File: src/rtl/arbitro_raiz.sv
// Round-robin front end that shares a single square-root unit among N_REQ requesters.
// It launches the unit, waits for done (bounded by TIMEOUT), delivers the result and drains done.
module arbitro_raiz #(
  parameter int N_REQ   = 4,
  parameter int WIDTH   = 16,
  parameter int RES_W   = 8,
  parameter int TIMEOUT = 63
) (
  input  logic                   clk,
  input  logic                   rst,
  input  logic [N_REQ-1:0]       req,
  input  logic [N_REQ*WIDTH-1:0] req_op,
  output logic [N_REQ-1:0]       ack,
  output logic [RES_W-1:0]       result,
  output logic                   err,
  output logic                   busy,
  output logic                   out_init,
  output logic [WIDTH-1:0]       out_operand,
  output logic                   out_abort,
  input  logic                   in_done,
  input  logic [RES_W-1:0]       in_result
);
  localparam int IDW = (N_REQ > 1) ? $clog2(N_REQ) : 1;
  localparam int TW  = $clog2(TIMEOUT + 1);

  typedef enum logic [2:0] {IDLE, LAUNCH, WAIT, DELIVER, DRAIN, ABORT} state_t;

  state_t          state, state_nx;
  logic [IDW-1:0]  ptr, id, gnt_id;
  logic            gnt_vld;
  logic [WIDTH-1:0] opnd;
  logic [RES_W-1:0] res_q;
  logic [TW-1:0]    timer;
  logic             tmo;

  assign tmo = (timer == TW'(TIMEOUT));

  // Walk downwards so the nearest requester after ptr is the last (winning) write.
  always_comb begin
    gnt_vld = 1'b0;
    gnt_id  = ptr;
    for (int k = N_REQ; k >= 1; k--) begin
      if (req[(int'(ptr) + k) % N_REQ]) begin
        gnt_vld = 1'b1;
        gnt_id  = IDW'((int'(ptr) + k) % N_REQ);
      end
    end
  end

  always_comb begin
    state_nx = state;
    case (state)
      IDLE:    if (gnt_vld) state_nx = LAUNCH;
      LAUNCH:  state_nx = WAIT;
      WAIT:    if (in_done) state_nx = DELIVER;
               else if (tmo) state_nx = ABORT;
      DELIVER: state_nx = DRAIN;
      DRAIN:   if (!in_done) state_nx = IDLE;
      ABORT:   state_nx = IDLE;
      default: state_nx = IDLE;
    endcase
  end

  always_ff @(posedge clk or negedge rst) begin
    if (!rst) begin
      state <= IDLE;
      ptr   <= IDW'(N_REQ - 1);
      id    <= '0;
      opnd  <= '0;
      res_q <= '0;
      timer <= '0;
    end else begin
      state <= state_nx;
      case (state)
        IDLE: if (gnt_vld) begin
          id   <= gnt_id;
          ptr  <= gnt_id;
          opnd <= req_op[gnt_id*WIDTH +: WIDTH];
        end
        LAUNCH: timer <= '0;
        WAIT: begin
          if (in_done) res_q <= in_result;
          else if (!tmo) timer <= timer + 1'b1;
        end
        default: ;
      endcase
    end
  end

  // Every output is a decode of state plus registered fields.
  assign busy        = (state != IDLE);
  assign out_init    = (state == LAUNCH);
  assign out_abort   = (state == ABORT);
  assign err         = (state == ABORT);
  assign out_operand = opnd;
  assign result      = (state == DELIVER) ? res_q : '0;
  assign ack         = (state == DELIVER || state == ABORT) ? (N_REQ'(1) << id) : '0;

endmodule

File: config.mk
export PLATFORM = ihp-sg13g2
export DESIGN_NAME = arbitro_raiz
export DESIGN_NICKNAME = d
export VERILOG_FILES = /design/src/rtl/arbitro_raiz.sv
export SDC_FILE = /design/constraint.sdc
export NUM_CORES = 1
export LEC_CHECK = 0
export ABC_CLOCK_PERIOD_IN_PS = 2780
export BUFFER_PORTS_ARGS = -buffer_cell sg13g2_buf_2
export CAP_MARGIN = 20
export CORE_UTILIZATION = 40
export DETAILED_ROUTE_END_ITERATION = 8
export PLACE_DENSITY = 0.69
export REMOVE_ABC_BUFFERS = 1
export SLEW_MARGIN = 0
export SYNTH_ARGS = -nofsm -noshare
export SYNTH_HDL_FRONTEND = slang
export SYNTH_SLANG_ARGS = --single-unit
File: constraint.sdc
create_clock -name clk -period 2.78 [get_ports clk]
set_input_delay 0.556 -clock clk [delete_from_list [all_inputs] [get_ports clk]]
set_output_delay 0.556 -clock clk [all_outputs]
set_load 0.05 [all_outputs]
File: ihp-sg13g2_excerpts/config.mk
# From ihp-sg13g2/config.mk (excerpt)
# The design's config.mk overrides what is set with ?=.
export DONT_USE_CELLS += \
sg13g2_lgcp_1 \
sg13g2_sighold \
sg13g2_slgcp_1 \
sg13g2_dfrbp_2
export IO_PLACER_V ?= Metal2
export IO_PLACER_H ?= Metal3
export CORE_MARGIN ?= 17.5
export PLACE_DENSITY ?= 0.65
export MIN_ROUTING_LAYER    ?= Metal2
export MAX_ROUTING_LAYER    ?= Metal5
File: ihp-sg13g2_excerpts/tech.lef
# From ihp-sg13g2/lef/sg13g2_tech.lef (excerpt)
LAYER Metal1
  TYPE ROUTING ;
  DIRECTION HORIZONTAL ;
  PITCH 0.42 ;
  WIDTH 0.16 ;
END Metal1
LAYER Metal2
  TYPE ROUTING ;
  DIRECTION VERTICAL ;
  PITCH 0.48 ;
  WIDTH 0.20 ;
END Metal2
LAYER Metal3
  TYPE ROUTING ;
  DIRECTION HORIZONTAL ;
  PITCH 0.42 ;
  WIDTH 0.20 ;
END Metal3
LAYER Metal4
  TYPE ROUTING ;
  DIRECTION VERTICAL ;
  PITCH 0.48 ;
  WIDTH 0.20 ;
END Metal4
LAYER Metal5
  TYPE ROUTING ;
  DIRECTION HORIZONTAL ;
  PITCH 0.42 ;
  WIDTH 0.20 ;
END Metal5
# From ihp-sg13g2/lef/sg13g2_stdcell.lef (excerpt)
SITE CoreSite
  CLASS CORE ;
  SIZE 0.48 BY 3.78 ;
END CoreSite
File: ihp-sg13g2_excerpts/setRC.tcl
# From ihp-sg13g2/setRC.tcl (excerpt)
# kohm/um and pF/um, for estimates until the routed wires are extracted.
set_layer_rc -layer Metal2 -resistance 2.53519E-03 -capacitance 1.69121E-04
set_layer_rc -layer Metal3 -resistance 1.54329E-03 -capacitance 1.82832E-04
set_layer_rc -layer Metal4 -resistance 6.31424E-04 -capacitance 1.66454E-04
set_layer_rc -layer Metal5 -resistance 6.84051E-04 -capacitance 8.57431E-05
set_wire_rc -signal -resistance 2.07259E-03 -capacitance 1.73072E-04
set_wire_rc -clock -resistance 2.48603E-03 -capacitance 1.44812E-04
File: ihp-sg13g2_excerpts/cells.lib
/* Excerpt of the cell library that the flow read, with its values unchanged. It holds, for a
   selection of cell families, the type with the most instances after synthesis. It also covers part
   of the worst setup path after synthesis. Some of that path's arcs have their delay table, in
   full. Further tables are examples, with their first few index points only. Other cells,
   attributes and tables are omitted. */
/* ihp-sg13g2/lib/sg13g2_stdcell_typ_1p20V_25C.lib */
library (sg13g2_stdcell_typ_1p20V_25C) {
  delay_model : table_lookup;
  capacitive_load_unit (1,pf);
  leakage_power_unit : "1pW";
  time_unit : "1ns";
  voltage_unit : "1V";
  nom_temperature : 25;
  nom_voltage : 1.2;
  operating_conditions (sg13g2_stdcell_typ_1p20V_25C) {
    process : 1;
    temperature : 25;
    voltage : 1.2;
  }
  lu_table_template (TIMING_DELAY_7x7ds1) {
    variable_1 : input_net_transition;
    variable_2 : total_output_net_capacitance;
  }
  power_lut_template (passive_POWER_7x1ds1) {
    variable_1 : input_transition_time;
  }
  cell (sg13g2_and2_1) {
    area : 9.072;
    pin (X) {
      direction : "output";
      function : "(A*B)";
      timing () {
        related_pin : "B";
        timing_sense : positive_unate;
        timing_type : combinational;
        cell_rise (TIMING_DELAY_7x7ds1) {
          index_1 ("0.0186, 0.0966, 0.174, 0.3294, 0.6408, 1.263, 2.5074");
          index_2 ("0.001, 0.0234, 0.039, 0.0648, 0.108, 0.18, 0.3");
          values ( \
            "0.0708644, 0.139707, 0.183297, 0.254913, 0.374553, 0.573992, 0.906072", \
            "0.101782, 0.171414, 0.21506, 0.286705, 0.406499, 0.60576, 0.938076", \
            "0.12286, 0.19369, 0.237393, 0.309169, 0.428788, 0.628273, 0.960245", \
            "0.153264, 0.226618, 0.270243, 0.341977, 0.461873, 0.661303, 0.993491", \
            "0.194895, 0.275986, 0.319144, 0.390797, 0.510158, 0.709518, 1.04161", \
            "0.249501, 0.343695, 0.388548, 0.460117, 0.57928, 0.778562, 1.11102", \
            "0.321032, 0.436225, 0.485923, 0.559083, 0.679413, 0.879465, 1.2122" \
          );
        }
      }
    }
    pin (A) {
      direction : "input";
      capacitance : 0.00254256;
      rise_capacitance : 0.00254437;
      fall_capacitance : 0.00254074;
    }
    pin (B) {
      direction : "input";
      capacitance : 0.00253612;
      rise_capacitance : 0.0025895;
      fall_capacitance : 0.00248274;
    }
  }
  cell (sg13g2_dfrbpq_1) {
    area : 48.9888;
    cell_leakage_power : 510.516;
    pin (Q) {
      direction : "output";
      function : "IQ";
      timing () {
        related_pin : "CLK";
        timing_sense : non_unate;
        timing_type : rising_edge;
        cell_rise (TIMING_DELAY_7x7ds1) {
          index_1 ("0.0186, 0.0966, 0.174, 0.3294, 0.6408, 1.263, 2.5074");
          index_2 ("0.001, 0.0234, 0.039, 0.0648, 0.108, 0.18, 0.3");
          values ( \
            "0.156312, 0.221556, 0.264872, 0.336742, 0.456284, 0.655461, 0.98727", \
            "0.193883, 0.259702, 0.303134, 0.374646, 0.494267, 0.693571, 1.02603", \
            "0.219552, 0.28525, 0.328671, 0.400172, 0.519756, 0.718981, 1.05283", \
            "0.258003, 0.323679, 0.367198, 0.438686, 0.558207, 0.75734, 1.0894", \
            "0.313349, 0.378983, 0.422406, 0.494019, 0.613563, 0.812697, 1.14462", \
            "0.389671, 0.455303, 0.498808, 0.570266, 0.689911, 0.889149, 1.22102", \
            "0.492522, 0.55849, 0.601935, 0.673454, 0.793027, 0.992345, 1.32417" \
          );
        }
      }
    }
    pin (CLK) {
      direction : "input";
      capacitance : 0.00276968;
      rise_capacitance : 0.00296935;
      fall_capacitance : 0.00253673;
      internal_power () {
        rise_power (passive_POWER_7x1ds1) {
          index_1 ("0.0186, 0.0966");
          values ( \
            "0.0110468, 0.0106605" \
          );
        }
      }
    }
    pin (D) {
      direction : "input";
      capacitance : 0.00141962;
      rise_capacitance : 0.00140953;
      fall_capacitance : 0.00142972;
    }
    pin (RESET_B) {
      direction : "input";
      capacitance : 0.00508666;
      rise_capacitance : 0.00509659;
      fall_capacitance : 0.00507838;
    }
    ff (IQ,IQN) {
      clear : "RESET_B'";
      clocked_on : "CLK";
      next_state : "D";
    }
  }
  cell (sg13g2_mux2_1) {
    area : 18.144;
    cell_leakage_power : 246.339;
    pin (X) {
      direction : "output";
      function : "(!S*A0)+(S*A1)";
    }
    pin (A0) {
      direction : "input";
      capacitance : 0.00278055;
      rise_capacitance : 0.00282301;
      fall_capacitance : 0.00273808;
    }
    pin (A1) {
      direction : "input";
      capacitance : 0.00288461;
      rise_capacitance : 0.0029269;
      fall_capacitance : 0.00284232;
    }
    pin (S) {
      direction : "input";
      capacitance : 0.00505031;
      rise_capacitance : 0.00509659;
      fall_capacitance : 0.00500403;
    }
  }
  cell (sg13g2_nand2_1) {
    area : 7.2576;
    cell_leakage_power : 81.2456;
    pin (Y) {
      direction : "output";
      function : "!(A*B)";
    }
    pin (A) {
      direction : "input";
      capacitance : 0.00288593;
      rise_capacitance : 0.00292764;
      fall_capacitance : 0.00284422;
    }
    pin (B) {
      direction : "input";
      capacitance : 0.00297812;
      rise_capacitance : 0.00309603;
      fall_capacitance : 0.0028602;
    }
  }
  cell (sg13g2_nor2b_1) {
    area : 9.072;
    pin (Y) {
      direction : "output";
      function : "!(A+!B_N)";
      timing () {
        related_pin : "B_N";
        timing_sense : positive_unate;
        timing_type : combinational;
        cell_rise (TIMING_DELAY_7x7ds1) {
          index_1 ("0.0186, 0.0966, 0.174, 0.3294, 0.6408, 1.263, 2.5074");
          index_2 ("0.001, 0.0234, 0.039, 0.0648, 0.108, 0.18, 0.3");
          values ( \
            "0.0718906, 0.203199, 0.292994, 0.441362, 0.689935, 1.10338, 1.79305", \
            "0.105429, 0.236985, 0.327056, 0.475574, 0.724119, 1.13847, 1.82787", \
            "0.126989, 0.258726, 0.348764, 0.49739, 0.746092, 1.15988, 1.85035", \
            "0.15766, 0.290193, 0.380441, 0.529099, 0.777586, 1.19165, 1.88131", \
            "0.199678, 0.335331, 0.425212, 0.574097, 0.822785, 1.23694, 1.92687", \
            "0.257633, 0.399417, 0.489182, 0.638048, 0.887326, 1.3009, 1.99071", \
            "0.33249, 0.488753, 0.578974, 0.728364, 0.977157, 1.39116, 2.08124" \
          );
        }
      }
    }
    pin (A) {
      direction : "input";
      capacitance : 0.00292348;
      rise_capacitance : 0.00299738;
      fall_capacitance : 0.00284958;
    }
    pin (B_N) {
      direction : "input";
      capacitance : 0.00226593;
      rise_capacitance : 0.00229613;
      fall_capacitance : 0.00223574;
    }
  }
}
* Word level (Yosys, flattened, before mapping)
Index checks and enable logic that the tools add are counted.
Storage, ports and cells: flip-flop bits (word level) 37, input port bits 79, output and inout port bits 32
Operators by class: reductions and logical operators 12, shift operators 2, magnitude comparators 4, bitwise logic cells 4, equality and inequality tests 11, add/sub/neg operators 5, multiplexer cells 30
Operators with widths (number):
- $shiftx A64 B7 Y16 | 1
- $lt A3 B4 Y1 const B | 4
- $pmux W3 S5 | 1
- $mux W1 | 12
- $mux W3 | 4
- $mux W6 | 2
- $pmux W6 S2 | 1
- $bmux W1 S2 | 4
- $mux W2 | 4
- $mux W8 | 1
- $ne A2 B2 Y1 const B | 4
- $reduce_or A2 Y1 | 4
- $add A6 B1 Y6 const B | 1
- $eq A3 B2 Y1 const B | 2
- $eq A3 B3 Y1 const B | 2
- $eq A6 B6 Y1 const B | 1
- $reduce_and A3 Y1 | 2
- $add A2 B1 Y2 const B | 2
- $add A2 B2 Y2 const B | 2
- $and A1 B1 Y1 const A | 4
- $mux W4 | 1
- $reduce_and A2 Y1 | 2
- $shl A1 B2 Y4 const A | 1
- $eq A3 B1 Y1 const B | 1
- 5 further kinds | 5

* Longest topological paths before layout
depth after elaboration 12, mapped depth 8, depth with buffers taken out 6

* Worst setup path after synthesis
No wires, ideal clock.
kind reg-to-output, from register state[2], to output port ack[0], cell stages (with the launch flop) 5, required time 2.224 ns, slack 1.081 ns, arrival 1.143 ns, cells stage by stage dfrbpq_1 > nor2b_1 > and2_1 > nor2_1 > nor3_1
Between the ends: cells in the longest elaborated chain, start to end 3, elaborated cells on any way between the ends 4
RTL lines:
- start, declared | RTL line 28 | state_t state, state_nx;
- start signal, assigned | RTL line 73 | state <= state_nx;
- $eq A3 B3 Y1
- net err | RTL line 15 | output logic err,
- $logic_or A1 B1 Y1 | RTL line 97 | assign ack = (state == DELIVER || state == ABORT) ? (N_REQ'(1) << id) : '0;
- $mux W4 | RTL line 97
- end, declared | RTL line 13 | output logic [N_REQ-1:0] ack,
The timed path passes the listed nets, and every way through them passes these cells.

* Worst setup path in the final report
from input port req[1], to register opnd[7] (netlist: out_operand[7])
Between the ends: cells in the longest elaborated chain, start to end 8, elaborated cells on any way between the ends 22
RTL lines:
- start, declared | RTL line 11 | input logic [N_REQ-1:0] req,
- $bmux W1 S2 | RTL line 43 | if (req[(int'(ptr) + k) % N_REQ]) begin
- $mux W1 (implied by the code) (2 in a row) | RTL line 43
- $mux W2 / $mux W1 (equally long branches) (4 in a row) | RTL line 43
- $shiftx A64 B7 Y16 / $reduce_and A2 Y1 (equally long branches)
- end signal, assigned | RTL line 78 | opnd <= req_op[gnt_id*WIDTH +: WIDTH];
- end, declared | RTL line 31 | logic [WIDTH-1:0] opnd;
Parallel ways exist; a longest one is shown, timed or not. The select of a mux whose other input is x is not followed. A chain may end at the register's enable or synchronous reset.

* Use of the excerpt's cells after synthesis
Instances and area:
- mux2_1 | number 43, area 780.2 um^2
- dfrbpq_1 | number 37, area 1812.6 um^2
- nand2_1 | number 37, area 268.5 um^2
- and2_1 | number 14, area 127.0 um^2
- nor2b_1 | number 4, area 36.3 um^2
- other types (22) | number 82, area 837.6 um^2
- all cells | number 217, area 3862.3 um^2

* Cell delays on the worst setup path before layout
No wires, ideal clock.
Launch: kind reg-to-output, clock arrival at the launching flip-flop 0.0000 ns
Arc by arc:
- dfrbpq_1 | timing arc CLK->Q, transitions rise->rise, input transition 0.0000 ns, load 0.0105 pF, arc delay 0.1750 ns, output arrival 0.1750 ns
- nor2b_1 | timing arc B_N->Y, transitions rise->rise, input transition 0.0537 ns, load 0.0053 pF, arc delay 0.1122 ns, output arrival 0.2872 ns
- and2_1 | timing arc B->X, transitions rise->rise, input transition 0.0669 ns, load 0.0553 pF, arc delay 0.2482 ns, output arrival 0.5354 ns
- nor2_1 | timing arc B->Y, transitions rise->fall, input transition 0.2330 ns, load 0.0085 pF, arc delay 0.0980 ns, output arrival 0.6334 ns
- nor3_1 | timing arc C->Y, transitions fall->rise, input transition 0.0714 ns, load 0.0500 pF, arc delay 0.5092 ns, output arrival 1.1426 ns
End of the path: arrival 1.1426 ns, required time 2.2240 ns, slack 1.0814 ns

==> flow_summary.html <==
<table>
<tr><th>Metric</th><th>Value</th></tr>
<tr><th colspan="2">Run status</th></tr>
<tr><td>Run status</td><td>complete, no violations</td></tr>
<tr><th colspan="2">Route</th></tr>
<tr><td>Remaining antenna violation count after routing</td><td>0</td></tr>
<tr><td>Detailed-routed wire length on Metal4</td><td>53 um</td></tr>
<tr><td>Number of DRC markers in iteration 0</td><td>84</td></tr>
<tr><td>Detail-routed net length per standard cell</td><td>around 25 um</td></tr>
<tr><td>Remaining DRCs</td><td>0</td></tr>
<tr><td>Wire length on Metal2</td><td>around 4100 um</td></tr>
<tr><td>Metal3 Routed Length</td><td>4590 um</td></tr>
<tr><td>Number of detailed-route iterations in the first pass</td><td>4</td></tr>
<tr><td>Post-DR vias/cell</td><td>5.47</td></tr>
<tr><td>Via count</td><td>1902</td></tr>
<tr><td>Highest metal used</td><td>Metal4</td></tr>
<tr><td>Routed Wire Length</td><td>around 8800 um</td></tr>
<tr><th colspan="2">Timing</th></tr>
<tr><td>Worst max-slew margin expressed relative to the limit</td><td>0.833</td></tr>
<tr><td>Final-report max-slew violation count</td><td>0</td></tr>
<tr><td>Post-route clock period utilization</td><td>0.636</td></tr>
<tr><td>Minimum period implied by the final worst setup slack</td><td>1.77 ns</td></tr>
<tr><td>Final setup fails</td><td>0</td></tr>
<tr><td>Layout Skew</td><td>0.00305 ns</td></tr>
<tr><td>Pins over their fanout limit</td><td>0</td></tr>
<tr><td>Setup repair after global routing missed its margin</td><td>false</td></tr>
<tr><td>Final sum of negative setup slack</td><td>0 ns</td></tr>
<tr><td>Worst-Margin Slew</td><td>0.419 ns</td></tr>
<tr><td>Achievable Freq</td><td>566 MHz</td></tr>
<tr><td>Hold Vio Cnt, Final</td><td>0</td></tr>
<tr><td>Minimum hold slack</td><td>approximately 0.3 ns</td></tr>
<tr><th colspan="2">Pwr</th></tr>
<tr><td>Worst voltage drop across the vdd grid</td><td>around 11000 uV</td></tr>
<tr><td>Leakage component of the power</td><td>295 nW</td></tr>
<tr><td>Power per cell area</td><td>498 nW/um^2</td></tr>
<tr><td>Total power consumption of the routed design</td><td>approximately 2.5 mW</td></tr>
<tr><th colspan="2">Critical path</th></tr>
<tr><td>Endpoint type of the worst setup path</td><td>register</td></tr>
<tr><td>Critical path data arrival time</td><td>1.87 ns</td></tr>
<tr><td>Worst-case reg-to-reg path depth</td><td>8</td></tr>
<tr><td>Critical path class</td><td>input pin to register</td></tr>
<tr><td>Required time of the critical path</td><td>2.89 ns</td></tr>
<tr><td>Kind of launch point of the worst setup path</td><td>input pin</td></tr>
<tr><td>Slack of the worst reg-to-reg path</td><td>1.13 ns</td></tr>
<tr><td>Reg-to-reg startpoint</td><td>ptr[1]$_DFFE_PN1P_</td></tr>
<tr><td>Largest fanout on the critical path</td><td>8</td></tr>
<tr><td>Worst flop-to-flop path endpoint</td><td>out_operand[7]$_DFFE_PN0P_</td></tr>
<tr><th colspan="2">Global routing</th></tr>
<tr><td>Number of global-route vias before repair</td><td>2157</td></tr>
<tr><td>Congestion Overflow GR</td><td>0</td></tr>
<tr><td>Initial antenna violation count</td><td>0</td></tr>
<tr><td>Largest net degree at the start of global routing</td><td>9</td></tr>
<tr><td>Aggregate global-route resource usage</td><td>0.0690</td></tr>
<tr><td>Global-route wire length before repair</td><td>around 14000 um</td></tr>
<tr><th colspan="2">CTS</th></tr>
<tr><td>Cts hold-fix bufs</td><td>0</td></tr>
<tr><td>Number of H-tree levels</td><td>3</td></tr>
<tr><td>Post-CTS Resized</td><td>0</td></tr>
<tr><td>Insertion delay to the later sink of the worst-skew pair</td><td>between 0.2 and 0.25 ns</td></tr>
<tr><td>Maximum number of buffers from clock root to sink</td><td>2</td></tr>
<tr><td>Num CTS Buffers</td><td>9</td></tr>
<tr><td>CTS tree</td><td>done</td></tr>
<tr><td>Clock sink count</td><td>37</td></tr>
<tr><td>Clock root buffer</td><td>sg13g2_buf_4</td></tr>
<tr><td>Clock-pin slew on the worst setup and hold paths</td><td>0.04 ns</td></tr>
<tr><td># Post-CTS Setup Buffers</td><td>0</td></tr>
<tr><th colspan="2">Synthesis</th></tr>
<tr><td>Cell taking the most area after synthesis</td><td>sg13g2_dfrbpq_1</td></tr>
<tr><td>Number of warnings reported in the yosys synthesis log</td><td>1</td></tr>
<tr><td>Most common cell in the synthesized netlist</td><td>sg13g2_mux2_1</td></tr>
<tr><td>Most instantiated flip-flop cell in the synthesis netlist</td><td>sg13g2_dfrbpq_1</td></tr>
<tr><td>Sequential area share after synthesis</td><td>0.469</td></tr>
<tr><td>Cell types with the largest area share after synthesis</td><td>sg13g2_dfrbpq_1 (47%), sg13g2_mux2_1 (20%), sg13g2_nand2_1 (7.0%)</td></tr>
<tr><td>Mean area per synthesized cell</td><td>17.8 sq um</td></tr>
<tr><td>Number of distinct library cells after synthesis</td><td>27</td></tr>
<tr><td>Ranking of synthesized cells by instance count</td><td>sg13g2_mux2_1 (43), sg13g2_dfrbpq_1 (37), sg13g2_nand2_1 (37), sg13g2_a22oi_1 (16), sg13g2_and2_1 (14)</td></tr>
<tr><td>Fraction of post-synthesis cell area in the top cell type by area</td><td>0.469</td></tr>
<tr><td>Post-synthesis cell area</td><td>3860 sq um</td></tr>
<tr><td>Flip-flop and latch count after synthesis</td><td>37</td></tr>
<tr><td>Syn Inst Count</td><td>217</td></tr>
<tr><th colspan="2">Worst hold path</th></tr>
<tr><td>Worst Hold Path Cells</td><td>1</td></tr>
<tr><td>HP Start</td><td>timer[3]$_DFFE_PN0P_</td></tr>
<tr><td>Worst Hold End</td><td>timer[3]$_DFFE_PN0P_</td></tr>
<tr><td>Type of the worst min-delay path</td><td>register to register</td></tr>
<tr><th colspan="2">Floorplanning</th></tr>
<tr><td>Floorplan Core Area</td><td>9250 sq um</td></tr>
<tr><td>Height of the die</td><td>133 um</td></tr>
<tr><td>Tap cell count</td><td>0</td></tr>
<tr><td>Die Width</td><td>roughly 130 um</td></tr>
<tr><td>Row cnt</td><td>25</td></tr>
<tr><td>Die footprint</td><td>around 18000 sq um</td></tr>
<tr><td>Initial core utilization</td><td>0.417</td></tr>
<tr><td>Top-Level Pins</td><td>111</td></tr>
<tr><th colspan="2">Cells and area</th></tr>
<tr><td>Post-route cell area</td><td>roughly 5000 sq um</td></tr>
<tr><td>N_diodes</td><td>0</td></tr>
<tr><td>Fin cells</td><td>~350</td></tr>
<tr><td>Synthesis-to-finish area growth</td><td>29.4%</td></tr>
<tr><td>Final layout net count</td><td>426</td></tr>
<tr><td>Fraction of final layout cells with drive strength greater than 1</td><td>0.359</td></tr>
<tr><th colspan="2">Placed design</th></tr>
<tr><td>Final weighted congestion in routability-driven placement</td><td>between 0.5 and 0.6</td></tr>
<tr><td>Placed instance area</td><td>between 4000 and 5000 sq um</td></tr>
<tr><td>Detailed placement HPWL</td><td>7370 um</td></tr>
<tr><td>I/O Buffers</td><td>110</td></tr>
<tr><td>Inst Count DP</td><td>336</td></tr>
<tr><th colspan="2">Run</th></tr>
<tr><td>Max-cap check violation count</td><td>0</td></tr>
</table>
==> where the power goes <==
group          internal (mW)  switching (mW)
sequential              1.05          0.0922
clock                  0.122           0.118
combinational          0.460           0.645
==> placed cells by master, fill, tap and decap left out, drive strengths merged <==
cell type	instances
a21o	2
a21oi	4
a22oi	16
and2	14
and3	1
and4	1
buf	139
dfrbpq	37
inv	8
mux2	43
nand2	37
nand2b	3
nand3	3
nand3b	1
nand4	1
nor2	13
nor2b	5
nor3	6
nor4	2
o21ai	10
or2	2
==> worst max-delay path by stage <==
stage,slack [ns],from,end,depth (start not counted)
after detailed placement,0.76,req[1],out_operand[10]$_DFFE_PN0P_,9
after global routing,0.92,req[1],out_operand[7]$_DFFE_PN0P_,9
after CTS,1.02,req[1],out_operand[7]$_DFFE_PN0P_,9
after global placement,0.82,req[1],out_operand[7]$_DFFE_PN0P_,9
final,1.01,req[1],out_operand[7]$_DFFE_PN0P_,9
after floorplan,0.45,req[1],out_operand[0]$_DFFE_PN0P_,6
==> state kept, by name (all words and copies together) (netlist names) <==
register,count
out_operand,16
ptr,2
id,2
res_q,8
state,3
timer,6
==> final cells by class <==
| type | count | area, sq um |
|---|---|---|
| Multi-Input combinational cell | 164 | 1870 |
| Timing Repair Buffer | 130 | 1140 |
| Clock inverter | 3 | 16.3 |
| Inverter | 5 | 27.2 |
| Sequential cell | 37 | 1810 |
| Clock buffer | 9 | 131 |
| Fill cell | 527 | 4260 |
==> kinds of logic after synthesis <==
| family | count (synthesis) | share of synthesized area |
|---|---|---|
| compound gates | 32 | 0.0844 |
| buf+inv | 16 | 0.0474 |
| flops | 37 | 0.469 |
| mux | 43 | 0.202 |
| simple gates | 89 | 0.197 |
==> through the flow <==
| step | utilization | setup slack [ns] |
|---|---|---|
| 6_report | 0.540 | 1.01 |
| 2_1_floorplan | - | 0.452 |
| 3_3_place_gp | 0.524 | 0.824 |
| 4_1_cts | 0.540 | 1.02 |
| 5_1_grt | 0.540 | 0.924 |
| 3_5_place_dp | 0.524 | 0.765 |
==> per-layer routing <==
layer   vias to the layer above  global-route usage
Metal1                     1053                   -
Metal5                        -                   0
Metal3                       17               0.128
Metal2                      832               0.150
Metal4                        0                   0
==> worst max-delay path: stages <==
cell,delay (ns)
sg13g2_buf_2,0.07
sg13g2_nor2b_1,0.08
sg13g2_o21ai_1,0.09
sg13g2_nand3_1,0.37
sg13g2_buf_1,0.18
sg13g2_buf_1,0.19
sg13g2_mux2_1,0.17
sg13g2_a22oi_1,0.09
sg13g2_nand2_1,0.06
Power figures use the tool's default switching activity.
